<file path="src/rtl/muldiv_pkg.sv">
// Shared definitions for the HI/LO multiply/divide unit.
//   - FSM state encodings (IDLE/MUL/DIV)
//   - iteration count of the multi-cycle datapaths (32 steps, counter 0..31)
//   - op-strobe priority encoding (div > divu > mult > multu > mthi > mtlo)
//   - magnitude helper used to feed the unsigned iterative datapaths
package muldiv_pkg;

  localparam int unsigned ITER_COUNT = 32;
  localparam logic [5:0]  ITER_LAST  = 6'(ITER_COUNT - 1);

  localparam logic [1:0] IDLE_ENC = 2'd0;
  localparam logic [1:0] MUL_ENC  = 2'd1;
  localparam logic [1:0] DIV_ENC  = 2'd2;

  typedef enum logic [1:0] {
    ST_IDLE = IDLE_ENC,
    ST_MUL  = MUL_ENC,
    ST_DIV  = DIV_ENC
  } state_t;

  typedef enum logic [2:0] {
    OP_NONE  = 3'd0,
    OP_DIV   = 3'd1,
    OP_DIVU  = 3'd2,
    OP_MULT  = 3'd3,
    OP_MULTU = 3'd4,
    OP_MTHI  = 3'd5,
    OP_MTLO  = 3'd6
  } op_t;

  // Highest-priority strobe wins when the decoder raises several at once.
  function automatic op_t op_select(input logic is_div, input logic is_divu,
                                    input logic is_mult, input logic is_multu,
                                    input logic hi_wen, input logic lo_wen);
    op_t sel;
    if (is_div)        sel = OP_DIV;
    else if (is_divu)  sel = OP_DIVU;
    else if (is_mult)  sel = OP_MULT;
    else if (is_multu) sel = OP_MULTU;
    else if (hi_wen)   sel = OP_MTHI;
    else if (lo_wen)   sel = OP_MTLO;
    else               sel = OP_NONE;
    return sel;
  endfunction

  // Absolute value when treated as signed; 0x80000000 maps to 2^31 unsigned.
  function automatic logic [31:0] magnitude(input logic [31:0] x, input logic is_signed);
    return (is_signed && x[31]) ? (32'd0 - x) : x;
  endfunction

endpackage

</file>
<file path="src/rtl/hilo_muldiv_div_iter.sv">
// div_iter: radix-2 restoring divider on unsigned magnitudes.
// Ports:
//   clk, reset         - clock, synchronous active-high reset
//   load               - capture dividend/divisor and clear the partial remainder
//   step               - perform one quotient-bit iteration
//   dividend, divisor  - 32-bit unsigned magnitudes
//   quotient, remainder- result *after* the current step (combinational), so the
//                        controller can commit the final step in the same cycle
module div_iter
  import muldiv_pkg::*;
(
  input  logic        clk,
  input  logic        reset,
  input  logic        load,
  input  logic        step,
  input  logic [31:0] dividend,
  input  logic [31:0] divisor,
  output logic [31:0] quotient,
  output logic [31:0] remainder
);

  logic [31:0] rem_q;
  logic [31:0] quo_q;
  logic [31:0] dsr_q;
  logic [32:0] partial;
  logic [32:0] trial;
  logic        fits;

  // Dividend bits shift out of quo_q into the remainder while quotient bits
  // shift in from the bottom, so one register serves both roles.
  always_comb begin
    partial   = {rem_q, quo_q[31]};
    trial     = partial - {1'b0, dsr_q};
    fits      = ~trial[32];
    remainder = fits ? trial[31:0] : partial[31:0];
    quotient  = {quo_q[30:0], fits};
  end

  always_ff @(posedge clk) begin
    if (reset) begin
      rem_q <= '0;
      quo_q <= '0;
      dsr_q <= '0;
    end else if (load) begin
      rem_q <= '0;
      quo_q <= dividend;
      dsr_q <= divisor;
    end else if (step) begin
      rem_q <= remainder;
      quo_q <= quotient;
    end
  end

endmodule

</file>
<file path="src/rtl/hilo_muldiv.sv">
// hilo_muldiv: MIPS-style HI/LO register unit with mult/multu/div/divu/mthi/mtlo.
// Ports:
//   clk, reset                        - clock, synchronous active-high reset
//   op_valid                          - qualifies the op strobes this cycle
//   is_mult/is_multu/is_div/is_divu   - arithmetic op strobes
//   hi_wen, lo_wen                    - mthi / mtlo strobes (write src_a)
//   src_a, src_b                      - rs / rt operands, latched at accept
//   cancel                            - aborts the in-flight op (flush)
//   busy                              - multi-cycle op in flight
//   hi, lo                            - architectural HI/LO registers
// Configuration macro: MULDIV_SINGLE_CYCLE_MULT_EN -- when defined, mult/multu
// complete in the accept cycle; otherwise they iterate 32 cycles in MUL.
module hilo_muldiv
  import muldiv_pkg::*;
(
  input  logic        clk,
  input  logic        reset,
  input  logic        op_valid,
  input  logic        is_mult,
  input  logic        is_multu,
  input  logic        is_div,
  input  logic        is_divu,
  input  logic        hi_wen,
  input  logic        lo_wen,
  input  logic [31:0] src_a,
  input  logic [31:0] src_b,
  input  logic        cancel,
  output logic        busy,
  output logic [31:0] hi,
  output logic [31:0] lo
);

  state_t      state;
  logic [5:0]  count;
  op_t         op;
  logic        accept;
  logic        last;

  logic        neg_q;
  logic        neg_r;
  logic        div_zero;
  logic [31:0] a_hold;
  logic        div_load;
  logic        div_step;
  logic [31:0] div_quo;
  logic [31:0] div_rem;
  logic [31:0] q_fix;
  logic [31:0] r_fix;

`ifdef MULDIV_SINGLE_CYCLE_MULT_EN
  logic signed [63:0] sprod;
  logic        [63:0] uprod;
  always_comb begin
    sprod = $signed(src_a) * $signed(src_b);
    uprod = {32'd0, src_a} * {32'd0, src_b};
  end
`else
  logic [31:0] mcand;
  logic [63:0] prod;
  logic        neg_p;
  logic [31:0] addend;
  logic [32:0] sum;
  logic [63:0] prod_next;
  logic [63:0] prod_fix;

  // Shift-add: the multiplier sits in prod[31:0] and is consumed LSB first
  // while the accumulating upper half shifts down into its place.
  always_comb begin
    addend    = prod[0] ? mcand : '0;
    sum       = {1'b0, prod[63:32]} + {1'b0, addend};
    prod_next = {sum, prod[31:1]};
    prod_fix  = neg_p ? (64'd0 - prod_next) : prod_next;
  end
`endif

  always_comb begin
    op       = op_select(is_div, is_divu, is_mult, is_multu, hi_wen, lo_wen);
    busy     = (state != ST_IDLE);
    accept   = op_valid && !busy && !cancel && (op != OP_NONE);
    last     = (count == ITER_LAST);
    div_load = accept && ((op == OP_DIV) || (op == OP_DIVU));
    div_step = (state == ST_DIV);
    q_fix    = neg_q ? (32'd0 - div_quo) : div_quo;
    r_fix    = neg_r ? (32'd0 - div_rem) : div_rem;
  end

  div_iter u_div_iter (
    .clk       (clk),
    .reset     (reset),
    .load      (div_load),
    .step      (div_step),
    .dividend  (magnitude(src_a, op == OP_DIV)),
    .divisor   (magnitude(src_b, op == OP_DIV)),
    .quotient  (div_quo),
    .remainder (div_rem)
  );

  always_ff @(posedge clk) begin
    if (reset) begin
      state    <= ST_IDLE;
      count    <= '0;
      hi       <= '0;
      lo       <= '0;
      neg_q    <= 1'b0;
      neg_r    <= 1'b0;
      div_zero <= 1'b0;
      a_hold   <= '0;
`ifndef MULDIV_SINGLE_CYCLE_MULT_EN
      mcand    <= '0;
      prod     <= '0;
      neg_p    <= 1'b0;
`endif
    end else begin
      case (state)
        ST_IDLE: begin
          if (accept) begin
            case (op)
              OP_DIV, OP_DIVU: begin
                state    <= ST_DIV;
                count    <= '0;
                neg_q    <= (op == OP_DIV) && (src_a[31] ^ src_b[31]);
                neg_r    <= (op == OP_DIV) && src_a[31];
                div_zero <= (src_b == '0);
                a_hold   <= src_a;
              end
`ifdef MULDIV_SINGLE_CYCLE_MULT_EN
              OP_MULT: begin
                hi <= sprod[63:32];
                lo <= sprod[31:0];
              end
              OP_MULTU: begin
                hi <= uprod[63:32];
                lo <= uprod[31:0];
              end
`else
              OP_MULT, OP_MULTU: begin
                state <= ST_MUL;
                count <= '0;
                mcand <= magnitude(src_a, op == OP_MULT);
                prod  <= {32'd0, magnitude(src_b, op == OP_MULT)};
                neg_p <= (op == OP_MULT) && (src_a[31] ^ src_b[31]);
              end
`endif
              OP_MTHI: hi <= src_a;
              OP_MTLO: lo <= src_a;
              default: ;
            endcase
          end
        end
        ST_DIV: begin
          if (cancel) begin
            state <= ST_IDLE;
            count <= '0;
          end else if (last) begin
            state <= ST_IDLE;
            count <= '0;
            // Divide-by-zero bypasses the sign fix-up so signed and unsigned agree.
            if (div_zero) begin
              lo <= '1;
              hi <= a_hold;
            end else begin
              lo <= q_fix;
              hi <= r_fix;
            end
          end else begin
            count <= count + 6'd1;
          end
        end
`ifndef MULDIV_SINGLE_CYCLE_MULT_EN
        ST_MUL: begin
          if (cancel) begin
            state <= ST_IDLE;
            count <= '0;
          end else if (last) begin
            state <= ST_IDLE;
            count <= '0;
            hi    <= prod_fix[63:32];
            lo    <= prod_fix[31:0];
          end else begin
            prod  <= prod_next;
            count <= count + 6'd1;
          end
        end
`endif
        default: begin
          state <= ST_IDLE;
          count <= '0;
        end
      endcase
    end
  end

endmodule

</file>
<file path="config.mk">
export PLATFORM = ihp-sg13g2
export DESIGN_NAME = hilo_muldiv
export DESIGN_NICKNAME = d
export VERILOG_FILES = /design/src/rtl/muldiv_pkg.sv /design/src/rtl/hilo_muldiv_div_iter.sv /design/src/rtl/hilo_muldiv.sv
export SDC_FILE = /design/constraint.sdc
export NUM_CORES = 1
export LEC_CHECK = 0
export CORE_ASPECT_RATIO = 0.8
export CORE_MARGIN = 22
export CORE_UTILIZATION = 65
export CTS_CLUSTER_DIAMETER = 200
export DETAILED_ROUTE_END_ITERATION = 7
export DONT_BUFFER_PORTS = 1
export PLACE_DENSITY = 0.83
export SYNTH_ARGS = -nofsm -noshare
export SYNTH_HDL_FRONTEND = slang
export SYNTH_SLANG_ARGS = --single-unit
</file>
<file path="constraint.sdc">
create_clock -name clk -period 11.4 [get_ports clk]
set_input_delay 2.28 -clock clk [delete_from_list [all_inputs] [get_ports clk]]
set_output_delay 2.28 -clock clk [all_outputs]
set_load 0.01 [all_outputs]
</file>
==> results of run 1 <==
layer usage:
layer / part of all wire, % / GRT usage (%)
Metal2: 43 / 35.5
Metal4: 9.2 / 1.35
Metal3: 47 / 25.9
Metal5: 0.89 / 0.204
kinds of logic (layout without fill, tap and decap cells):
family,Yosys count,after routing
AOI/OAI and AO/OA,810,810
xor gates and xnor gates,325,325
buffers and inverters,648,424
DFF,300,300
muxes,15,15
other,1,300
and+or+nand+nor,1612,1612
worst max-delay path: stages:
cell and delay [ns]:
sg13g2_nor3_1 0.21, sg13g2_nand2_1 0.20, sg13g2_nor3_2 0.19, sg13g2_nand3_1 0.29
sg13g2_nor4_2 0.24, sg13g2_nand2b_1 0.15, sg13g2_nor3_1 0.21, sg13g2_nor2b_1 0.24
sg13g2_nand2b_1 0.20, sg13g2_nor3_2 0.16, sg13g2_nand2b_1 0.17, sg13g2_nor3_1 0.23
sg13g2_nand2b_1 0.23, sg13g2_nor2_1 0.15, sg13g2_a21oi_1 0.09, sg13g2_nor2_1 0.08
sg13g2_o21ai_1 0.10, sg13g2_a221oi_1 0.16
synthesized netlist by cell type:
master	n	area [µm²]
sg13g2_nor2b_2	1	12.7
sg13g2_buf_16	2	90.7
sg13g2_or2_1	39	354
sg13g2_nor2_1	514	3730
sg13g2_nor3_2	5	81.6
sg13g2_o21ai_1	282	2560
sg13g2_xor2_1	131	1900
sg13g2_nor4_1	49	533
sg13g2_nand2_2	3	32.7
sg13g2_or3_1	23	292
sg13g2_nor2b_1	60	544
sg13g2_inv_1	117	637
sg13g2_nor3_1	171	1550
sg13g2_and3_2	1	12.7
sg13g2_nand3b_1	13	165
sg13g2_xnor2_1	194	2820
sg13g2_nand3_1	113	1030
sg13g2_a22oi_1	63	683
sg13g2_nor4_2	8	174
sg13g2_a21oi_1	284	2580
sg13g2_a221oi_1	135	1960
sg13g2_buf_8	4	94.3
sg13g2_nor2_2	1	10.9
sg13g2_dfrbpq_1	300	14700
sg13g2_or4_1	26	377
sg13g2_inv_2	1	7.26
sg13g2_a21o_1	46	584
sg13g2_buf_2	40	363
sg13g2_buf_1	466	3380
sg13g2_and2_1	49	445
sg13g2_nand2_1	382	2770
sg13g2_mux2_1	15	272
sg13g2_and4_1	13	189
sg13g2_nand2b_2	1	14.5
sg13g2_tiehi	1	7.26
sg13g2_nand2b_1	78	708
sg13g2_buf_4	18	261
sg13g2_and3_1	14	178
sg13g2_nand4_1	48	523
area by class of cell:
class	count	area share [%]
clock inverters	1	0.0224
multi-input cells	2762	55.6
inverters	118	1.32
tie cells	300	4.47
clock buffers	49	4.56
flip-flops and latches	300	30.2
repair buffers	256	3.82
state kept, by name, indices dropped and copies added (netlist names), 2 cells and up:
name              flops
prod                 64
a_hold               32
hi                   32
lo                   32
mcand                32
u_div_iter.dsr_q     32
u_div_iter.quo_q     32
u_div_iter.rem_q     32
count                 6
state                 2
metrics by stage:
stage	total power [W]	util [%]	cell area (µm²)	cells	worst slack, ns
finish	0.00295	68.4	48700	3786	5.95
global route	0.00302	68.4	48700	3786	5.62
CTS	0.00293	68.4	48700	3786	6.13
detailed placement	0.00198	65.2	46500	3736	5.87
global placement	0.00196	65.2	46500	3736	6.05
floorplan	0.00190	-	48800	4010	6.27
worst min-delay path by stage:
stage                          start          to  cells past startpoint  slack [ns]
after floorplan             count[5]    count[5]                      2        0.26
after global placement      count[5]    count[5]                      2        0.27
after detailed placement  a_hold[17]  a_hold[17]                      2        0.29
after CTS                 a_hold[17]  a_hold[17]                      2        0.29
after global routing      a_hold[31]  a_hold[31]                      2        0.31
final                     a_hold[17]  a_hold[17]                      2        0.30
where the power goes:
group	internal, W	total [W]	switching (W)
Sequential	0.00147	0.00151	0.0000330
Clock	0.000626	0.000966	0.000339
Combinational	0.000164	0.000479	0.000315
==> out/summary.md, run 1 <==
## Clock network
* **PostCTS Resize Cnt** 0
* **clock slew at reported path FFs** 0.03 ns
* **hold-fix buffer count after cts** 0
* **post-CTS setup buffers** 0
* **Bufs on Longest Clock Path** 3
* **TritonCTS clock tree** done
* **worst skew pair latency** 0.28 ns
* **CTS HTree Levels** 3
* **root buffer cell** sg13g2_buf_16
* **Inserted Clock Buffers** 47
* **Sink Count** 300

## Finish
* **area added between synthesis and finish** 4.44%
* **sequential cell area** 14700 µm²
* **net count of the finished layout** 3859
* **share of cells above drive strength 1** 1.88%
* **diode insertion count for antenna repair** 0
* **most common library cell in the layout ignoring fill and taps** sg13g2_nor2_1
* **most used cells in the layout excluding fill and tap cells** sg13g2_nor2_1 (514), sg13g2_nand2_1 (382), sg13g2_dfrbpq_1 (300), sg13g2_tiehi (300), sg13g2_a21oi_1 (284)
* **Filler Cell Count** 3523
* **multi-input combinational cell area** 27100 µm²

## Routing
* **total wire length after detailed routing** 119000 µm
* **total number of vias** 26500
* **wire length on Metal2** 51500 µm
* **Post-DRT Antenna Nets** 0
* **Initial DRT Pass Iterations** 5
* **initial detailed-routing violation count** 2284
* **length of routed Metal3 wiring** 55500 µm
* **routed len/inst** 31.4 µm
* **post-route DRC violation count** 0
* **Via-to-Cell Ratio** 7.01
* **amount of wire on Metal4 after detailed routing** 11000 µm

## Floorplanning
* **tap cells** 0
* **number of cell rows** 63
* **number of placed I/O pins** 139
* **vertical extent of the die** 284 µm
* **horizontal die dimension** 343 µm
* **Floorplan Core Area** 71200 µm²
* **die footprint** 97400 µm²
* **Initial Utilization** 65.5%

## Worst setup path
* **source of the worst register-to-register timing path** u_div_iter.dsr_q[1]
* **Setup crit start kind** input pin
* **FF-to-FF setup slack** 6.19 ns
* **Critical Path End** u_div_iter.quo_q[29]
* **critical path class** in2reg
* **Critical Path RT** 11.52 ns
* **largest fanout of any net on the critical path** 9
* **Worst setup startpoint** src_a[0]
* **number of cells on the worst reg-to-reg path** 22
* **Crit path arrival time** 5.57 ns
* **Setup crit end kind** flop
* **reg2reg end** hi[30]

## Pwr
* **maximum resistive drop on vdd** 6740 µV
* **Leakage** 1640 nW
* **Cell Pwr Density** 60.6 nW/µm²

## Timing
* **max-slew violation count** 0
* **hold slack** 0.297 ns
* **shortest period the worst path allows** 5.45 ns
* **RSZ-0062 raised after global routing** no
* **total negative slack** 0 ns
* **maximum frequency from static timing analysis** 0.183 GHz
* **number of setup violations in the final report** 0
* **Worst Clk Skew** 0.00927 ns
* **Final period util** 47.8%
* **Worst slew margin** 72.6%
* **final hold violation count** 0
* **pins over their fanout limit** 0
* **measured slew at the worst slew-check pin** 0.688 ns

## Global route
* **via count of the first global-routing pass** 24700
* **number of antenna violations at the first check in global routing** 0
* **pin count of the biggest net entering global routing** 212
* **global-route wire length before repair** 178000 µm
* **total global routing overflow** 0
* **overall fraction of global-route tracks in use** 15.5%

## Placement
* **final weighted congestion in routability-driven placement** 0.572
* **number of port buffers** 0
* **half-perimeter wire length after placement** 96200 µm

## Synthesis
* **Cell variety after synth** 39
* **fraction of synthesized cell area in xor and xnor cells** 10.1%
* **Yosys Warn Count** 1
* **multiplexer share of the synthesized area** 0.584%
* **flop and latch count out of synthesis** 300
* **area share of and/or/nand/nor cells after synthesis** 29.4%
* **fraction of the yosys area taken by sequential cells** 31.5%
* **synthesized cell area** 46600 µm²
* **main combinational cell family by area after synthesis** simple AND/OR/NAND/NOR gates
* **instance count of the mapped netlist** 3711
* **average footprint of a synthesized cell** 12.6 µm²
* **complex-gate fraction of the synthesized area** 17.9%

## Job
* **max-cap check violation count** 0

## Outcome
* **result of the run** complete, no violations

## Worst hold path
* **Hold/Removal Path Class** reg2reg

Note: power is estimated with default switching activity, not from simulation.
==> run 2: changes to the inputs <==
==> constraint.sdc (replaced) <==
create_clock -name clk -period 5.1 [get_ports clk]
set_input_delay 1.02 -clock clk [delete_from_list [all_inputs] [get_ports clk]]
set_output_delay 1.02 -clock clk [all_outputs]
set_load 0.01 [all_outputs]
==> out/summary.md, run 2 (synthesis results as in run 1) <==
## Global route
* **overall fraction of global-route tracks in use** 15.8%, was 15.5%
* **global-route wire length before repair** 181000 µm, was 178000 µm
* **via count of the first global-routing pass** 24800, was 24700
* **pin count of the biggest net entering global routing** 212, unchanged
* **total global routing overflow** 0, unchanged
* **number of antenna violations at the first check in global routing** 0, unchanged

## Clock network
* **Inserted Clock Buffers** 47, unchanged
* **TritonCTS clock tree** done, unchanged
* **CTS HTree Levels** 3, unchanged
* **PostCTS Resize Cnt** 0, unchanged
* **Sink Count** 300, unchanged
* **hold-fix buffer count after cts** 0, unchanged
* **root buffer cell** sg13g2_buf_16, unchanged
* **clock slew at reported path FFs** 0.03 ns, about the same
* **Bufs on Longest Clock Path** 3, unchanged
* **worst skew pair latency** 0.28 ns, about the same
* **post-CTS setup buffers** 0, unchanged

## Routing
* **post-route DRC violation count** 0, unchanged
* **total number of vias** 26800, was 26500
* **Via-to-Cell Ratio** 7.07, was 7.01
* **total wire length after detailed routing** 121000 µm, was 119000 µm
* **initial detailed-routing violation count** 2524, was 2284
* **routed len/inst** 32.0 µm, was 31.4 µm
* **Initial DRT Pass Iterations** 5, unchanged
* **Post-DRT Antenna Nets** 0, unchanged

## Floorplanning
* **number of placed I/O pins** 139, unchanged
* **die footprint** 97400 µm², unchanged
* **horizontal die dimension** 343 µm, unchanged
* **tap cells** 0, unchanged
* **vertical extent of the die** 284 µm, unchanged
* **Floorplan Core Area** 71200 µm², unchanged
* **Initial Utilization** 65.5%, unchanged
* **number of cell rows** 63, unchanged

## Pwr
* **switching power** 0.00155 W, was 0.000687 W
* **Leakage** 1640 nW, about the same
* **fraction of power spent switching nets** 23.5%, was 23.3%
* **maximum resistive drop on vdd** 4120 µV, was 6740 µV
* **internal power consumption** 0.00506 W, was 0.00226 W
* **share of total power in the clock network** 32.7%, about the same
* **total power** 0.00662 W, was 0.00295 W
* **Cell Pwr Density** 136 nW/µm², was 60.6 nW/µm²
* **combinational power share** 16.5%, was 16.2%
* **share of power burned in registers** 50.9%, was 51.0%

## Timing
* **total negative slack** 0 ns, unchanged
* **measured slew at the worst slew-check pin** 0.793 ns, was 0.688 ns
* **maximum frequency from static timing analysis** 0.209 GHz
* **final hold violation count** 0, unchanged
* **RSZ-0062 raised after global routing** no, unchanged
* **number of setup violations in the final report** 0, unchanged
* **Worst slew margin** 68.4%, was 72.6%
* **pins over their fanout limit** 0, unchanged
* **max-slew violation count** 0, unchanged
* **Worst Clk Skew** 0.00782 ns, was 0.00927 ns
* **Final period util** 93.9%
* **shortest period the worst path allows** 4.79 ns
* **hold slack** 0.284 ns, was 0.297 ns

## Finish
* **sequential cell area** 14700 µm², unchanged
* **diode insertion count for antenna repair** 0, unchanged
* **Finished Cell Area** 48700 µm², about the same
* **net count of the finished layout** 3865, was 3859
* **area added between synthesis and finish** 4.54%, was 4.44%
* **Reg with most FFs** prod, unchanged
* **flip-flop count of the largest register, all copies and words added** 64, unchanged
* **Filler Cell Count** 3540, was 3523
* **most common library cell in the layout ignoring fill and taps** sg13g2_nor2_1, unchanged
* **final core utilization** 68.4%, about the same
* **most used cells in the layout excluding fill and tap cells** sg13g2_nor2_1 (514), sg13g2_nand2_1 (382), sg13g2_dfrbpq_1 (300), sg13g2_tiehi (300), sg13g2_a21oi_1 (284), unchanged
* **share of cells above drive strength 1** 1.93%, was 1.88%
* **multi-input combinational cell area** 27100 µm², unchanged

## Worst setup path
* **Setup crit start kind** flop, was input pin
* **Critical Path, Cell by Cell** nand2b_2 -> a221oi_1 -> o21ai_1 -> a221oi_1 -> o21ai_1 -> and3_2 -> o21ai_1 -> a221oi_1 -> a221oi_1 -> buf_1 -> nand3b_1 -> nand4_1 -> or4_1 -> nor4_2 -> nand2_2 -> or4_1 -> o21ai_1 -> nand4_1 -> a22oi_1 -> o21ai_1, was nor3_1 -> nand2_1 -> nor3_2 -> nand3_1 -> nor4_2 -> nand2b_1 -> nor3_1 -> nor2b_1 -> nand2b_1 -> nor3_2 -> nand2b_1 -> nor3_1 -> nand2b_1 -> nor2_1 -> a21oi_1 -> nor2_1 -> o21ai_1 -> a221oi_1
* **crit path buf inv count** 1, was 0
* **cell repeated most along the worst path** sg13g2_o21ai_1, was sg13g2_nand2b_1
* **critical path class** reg2reg, was in2reg
* **slowest stage delay, CP** 0.56 ns, was 0.29 ns
* **delay-heaviest family, CP** simple AND/OR/NAND/NOR gates, unchanged
* **largest fanout of any net on the critical path** 7, was 9
* **slowest cell on the critical path** sg13g2_a221oi_1, was sg13g2_nand3_1
* **Critical Path RT** 5.25 ns, was 11.52 ns
* **Setup crit end kind** flop, unchanged
* **Crit path arrival time** 4.94 ns, was 5.57 ns

## Job
* **max-cap check violation count** 0, unchanged

## Placement
* **Cell Area, Placed** 46500 µm², about the same
* **half-perimeter wire length after placement** 97300 µm, was 96200 µm
* **final weighted congestion in routability-driven placement** 0.606, was 0.572
* **number of port buffers** 0, unchanged

## Worst hold path
* **Hold/Removal Path Class** reg2reg, unchanged

## Outcome
* **result of the run** complete, no violations, unchanged

## run 2: tightest hold or removal path: stages, from the launching register on
cell and delay (ns):
sg13g2_dfrbpq_1 0.18, sg13g2_o21ai_1 0.04, sg13g2_nor2_1 0.03
## run 2: stage by stage
stage,setup WS [ns],instances
5_1_grt,0.0661,3792
3_3_place_gp,0.636,3742
4_1_cts,0.507,3792
3_5_place_dp,0.469,3742
6_report,0.312,3792
2_1_floorplan,1.23,4010
## run 2: metal layers
metal	vias to the layer above	wire (µm)	GRT usage [%]
Metal1	12500	-	-
Metal2	12400	52300	35.8
Metal3	1829	56600	26.4
Metal4	66	11600	1.45
Metal5	-	1030	0.351
## run 2: power by group through the flow
stage | logic [W] | clock network (W) | registers, W
global route | 0.00117 | 0.00223 | 0.00337
global placement | 0.00101 | 0 | 0.00339
floorplan | 0.000909 | 0 | 0.00334
finish | 0.00109 | 0.00216 | 0.00337
CTS | 0.00105 | 0.00215 | 0.00337
detailed placement | 0.00104 | 0 | 0.00339
## run 2: cell type report
type / count / share of cell area, %
Tie cell: 300 / 4.47
Sequential cell: 300 / 30.2
Clock inverter: 1 / 0.0223
Clock buffer: 49 / 4.56
Timing Repair Buffer: 262 / 3.91
Inverter: 118 / 1.32
Multi-Input combinational cell: 2762 / 55.6
## run 2: final timing paths
kind | from | to | slack [ns] | depth (start not counted)
worst max-delay path | u_div_iter.rem_q[0] | hi[30] | 0.31 | 20
worst min-delay path | count[5] | count[5] | 0.28 | 2
worst max register to register | u_div_iter.rem_q[0] | hi[30] | 0.31 | 20
worst min register to register | count[5] | count[5] | 0.28 | 2
==> run 3: changes to the inputs <==
==> constraint.sdc (replaced) <==
create_clock -name clk -period 5.1 [get_ports clk]
set_input_delay 0.51 -clock clk [delete_from_list [all_inputs] [get_ports clk]]
set_output_delay 0.51 -clock clk [all_outputs]
set_load 0.01 [all_outputs]
==> out/summary.md, run 3 (synthesis results as in run 1) <==
## Clock network
* **Bufs on Longest Clock Path** 3, unchanged
* **clock slew at reported path FFs** 0.03 ns, about the same
* **Inserted Clock Buffers** 47, unchanged
* **TritonCTS clock tree** done, unchanged
* **post-CTS setup buffers** 0, unchanged
* **PostCTS Resize Cnt** 0, unchanged
* **hold-fix buffer count after cts** 0, unchanged
* **worst skew pair latency** 0.28 ns, about the same
* **Sink Count** 300, unchanged
* **root buffer cell** sg13g2_buf_16, unchanged
* **CTS HTree Levels** 3, unchanged

## Pwr
* **fraction of power spent switching nets** 23.2%, was 23.5%
* **Leakage** 1630 nW, was 1640 nW
* **Cell Pwr Density** 135 nW/µm², was 136 nW/µm²
* **share of power burned in registers** 51.1%, was 50.9%
* **share of total power in the clock network** 32.7%, about the same
* **internal power consumption** 0.00506 W, about the same
* **combinational power share** 16.2%, was 16.5%
* **switching power** 0.00153 W, was 0.00155 W
* **maximum resistive drop on vdd** 7930 µV, was 4120 µV

## Floorplanning
* **number of placed I/O pins** 139, unchanged
* **number of cell rows** 63, unchanged
* **tap cells** 0, unchanged
* **Initial Utilization** 65.5%, unchanged
* **die footprint** 97400 µm², unchanged
* **Floorplan Core Area** 71200 µm², unchanged
* **horizontal die dimension** 343 µm, unchanged
* **vertical extent of the die** 284 µm, unchanged

## Finish
* **area added between synthesis and finish** 4.46%, was 4.54%
* **diode insertion count for antenna repair** 0, unchanged
* **final core utilization** 68.4%, about the same
* **share of cells above drive strength 1** 1.87%, was 1.93%
* **number of standard cells in the final layout excluding fillers** 3787, was 3792
* **most common library cell in the layout ignoring fill and taps** sg13g2_nor2_1, unchanged
* **flip-flop count of the largest register, all copies and words added** 64, unchanged
* **most used cells in the layout excluding fill and tap cells** sg13g2_nor2_1 (514), sg13g2_nand2_1 (382), sg13g2_dfrbpq_1 (300), sg13g2_tiehi (300), sg13g2_a21oi_1 (284), unchanged
* **multi-input combinational cell area** 27100 µm², unchanged
* **Reg with most FFs** prod, unchanged
* **sequential cell area** 14700 µm², unchanged
* **net count of the finished layout** 3860, was 3865
* **Filler Cell Count** 3564, was 3540

## Routing
* **Initial DRT Pass Iterations** 6, was 5
* **initial detailed-routing violation count** 2452, was 2524
* **amount of wire on Metal4 after detailed routing** 11300 µm, was 11600 µm
* **total wire length after detailed routing** 121000 µm, about the same
* **routed len/inst** 32.0 µm, about the same
* **length of routed Metal3 wiring** 55400 µm, was 56600 µm
* **post-route DRC violation count** 0, unchanged
* **wire length on Metal2** 52300 µm, about the same
* **Post-DRT Antenna Nets** 0, unchanged
* **total number of vias** 26700, was 26800
* **Via-to-Cell Ratio** 7.06, was 7.07

## Worst setup path
* **Crit path arrival time** 4.90 ns, was 4.94 ns
* **crit path buf inv count** 4, was 1
* **slowest stage delay, CP** 0.32 ns, was 0.56 ns
* **Worst setup startpoint** u_div_iter.dsr_q[1], was u_div_iter.rem_q[0]
* **Setup crit start kind** flop, unchanged
* **source of the worst register-to-register timing path** u_div_iter.dsr_q[1], was u_div_iter.rem_q[0]
* **Setup crit end kind** flop, unchanged
* **Critical Path RT** 5.25 ns, about the same
* **cell repeated most along the worst path** sg13g2_o21ai_1, unchanged
* **Critical Path, Cell by Cell** buf_1 -> nand2b_2 -> a221oi_1 -> o21ai_1 -> a221oi_1 -> o21ai_1 -> and3_2 -> o21ai_1 -> a221oi_1 -> a221oi_1 -> buf_1 -> buf_1 -> nor4_1 -> or4_1 -> or4_1 -> nor4_2 -> nand2_2 -> buf_1 -> or4_1 -> o21ai_1 -> nand4_1 -> a22oi_1 -> o21ai_1, was nand2b_2 -> a221oi_1 -> o21ai_1 -> a221oi_1 -> o21ai_1 -> and3_2 -> o21ai_1 -> a221oi_1 -> a221oi_1 -> buf_1 -> nand3b_1 -> nand4_1 -> or4_1 -> nor4_2 -> nand2_2 -> or4_1 -> o21ai_1 -> nand4_1 -> a22oi_1 -> o21ai_1
* **critical path class** reg2reg, unchanged
* **largest fanout of any net on the critical path** 8, was 7
* **delay-heaviest family, CP** simple AND/OR/NAND/NOR gates, unchanged
* **slowest cell on the critical path** sg13g2_nor4_2, was sg13g2_a221oi_1

## Job
* **max-cap check violation count** 0, unchanged

## Outcome
* **result of the run** complete, no violations, unchanged

## Placement
* **final weighted congestion in routability-driven placement** 0.606, about the same
* **half-perimeter wire length after placement** 97400 µm, was 97300 µm
* **number of port buffers** 0, unchanged
* **number of placed instances, taps included** 3737, was 3742

## Timing
* **Worst slew margin** 75.9%, was 68.4%
* **hold slack** 0.283 ns, was 0.284 ns
* **maximum frequency from static timing analysis** 0.211 GHz, was 0.209 GHz
* **Final period util** 93.0%, was 93.9%
* **final hold violation count** 0, unchanged
* **measured slew at the worst slew-check pin** 0.603 ns, was 0.793 ns
* **shortest period the worst path allows** 4.74 ns, was 4.79 ns
* **number of setup violations in the final report** 0, unchanged
* **Worst Clk Skew** 0.00881 ns, was 0.00782 ns
* **max-slew violation count** 0, unchanged
* **total negative slack** 0 ns, unchanged
* **pins over their fanout limit** 0, unchanged
* **RSZ-0062 raised after global routing** no, unchanged

## Worst hold path
* **hold wc startpoint** count[5], unchanged
* **Hold/Removal Path Class** reg2reg, unchanged

## Global route
* **number of antenna violations at the first check in global routing** 1, was 0
* **pin count of the biggest net entering global routing** 212, unchanged
* **total global routing overflow** 0, unchanged
* **global-route wire length before repair** 180000 µm, was 181000 µm
* **overall fraction of global-route tracks in use** 15.8%, about the same
* **via count of the first global-routing pass** 24800, about the same

[run 3: worst min-delay path: stages (launching register included)]
cell	delay, ns
sg13g2_dfrbpq_1	0.17
sg13g2_o21ai_1	0.04
sg13g2_nor2_1	0.03
[run 3: area by class of cell]
type	count	area share [%]
repair buffers	257	3.83
tie cells	300	4.47
inverters	118	1.32
multi-input cells	2762	55.6
flip-flops and latches	300	30.2
clock inverters	1	0.0224
clock buffers	49	4.56
[run 3: worst paths after layout]
kind                   end  slack (ns)  cells after the start
setup / recovery    hi[30]        0.36                     23
hold / removal    count[5]        0.28                      2
setup reg to reg    hi[30]        0.36                     23
hold reg to reg   count[5]        0.28                      2
[run 3: layer usage]
layer   GRT usage (%)  up-vias  share of wire (%)
Metal4           1.04       96                9.3
Metal2           36.2    12300                 43
Metal3           26.1     1852                 46
Metal5          0.678        -                1.7
Metal1              -    12500                  -
[run 3: power groups by stage]
stage	clock network (W)	logic, W	registers, W
floorplan	0	0.000909	0.00334
global placement	0	0.000989	0.00339
CTS	0.00214	0.00103	0.00337
global route	0.00222	0.00115	0.00337
finish	0.00216	0.00107	0.00337
detailed placement	0	0.00102	0.00339
[run 3: stage by stage]
step                      setup WS, ns  instance area, µm²  total power, W
after detailed placement         0.550               46500         0.00441
after CTS                        0.503               48700         0.00654
after global placement           0.712               46500         0.00438
final                            0.358               48700         0.00660
after floorplan                   1.35               48800         0.00425
after global routing             0.198               48700         0.00675
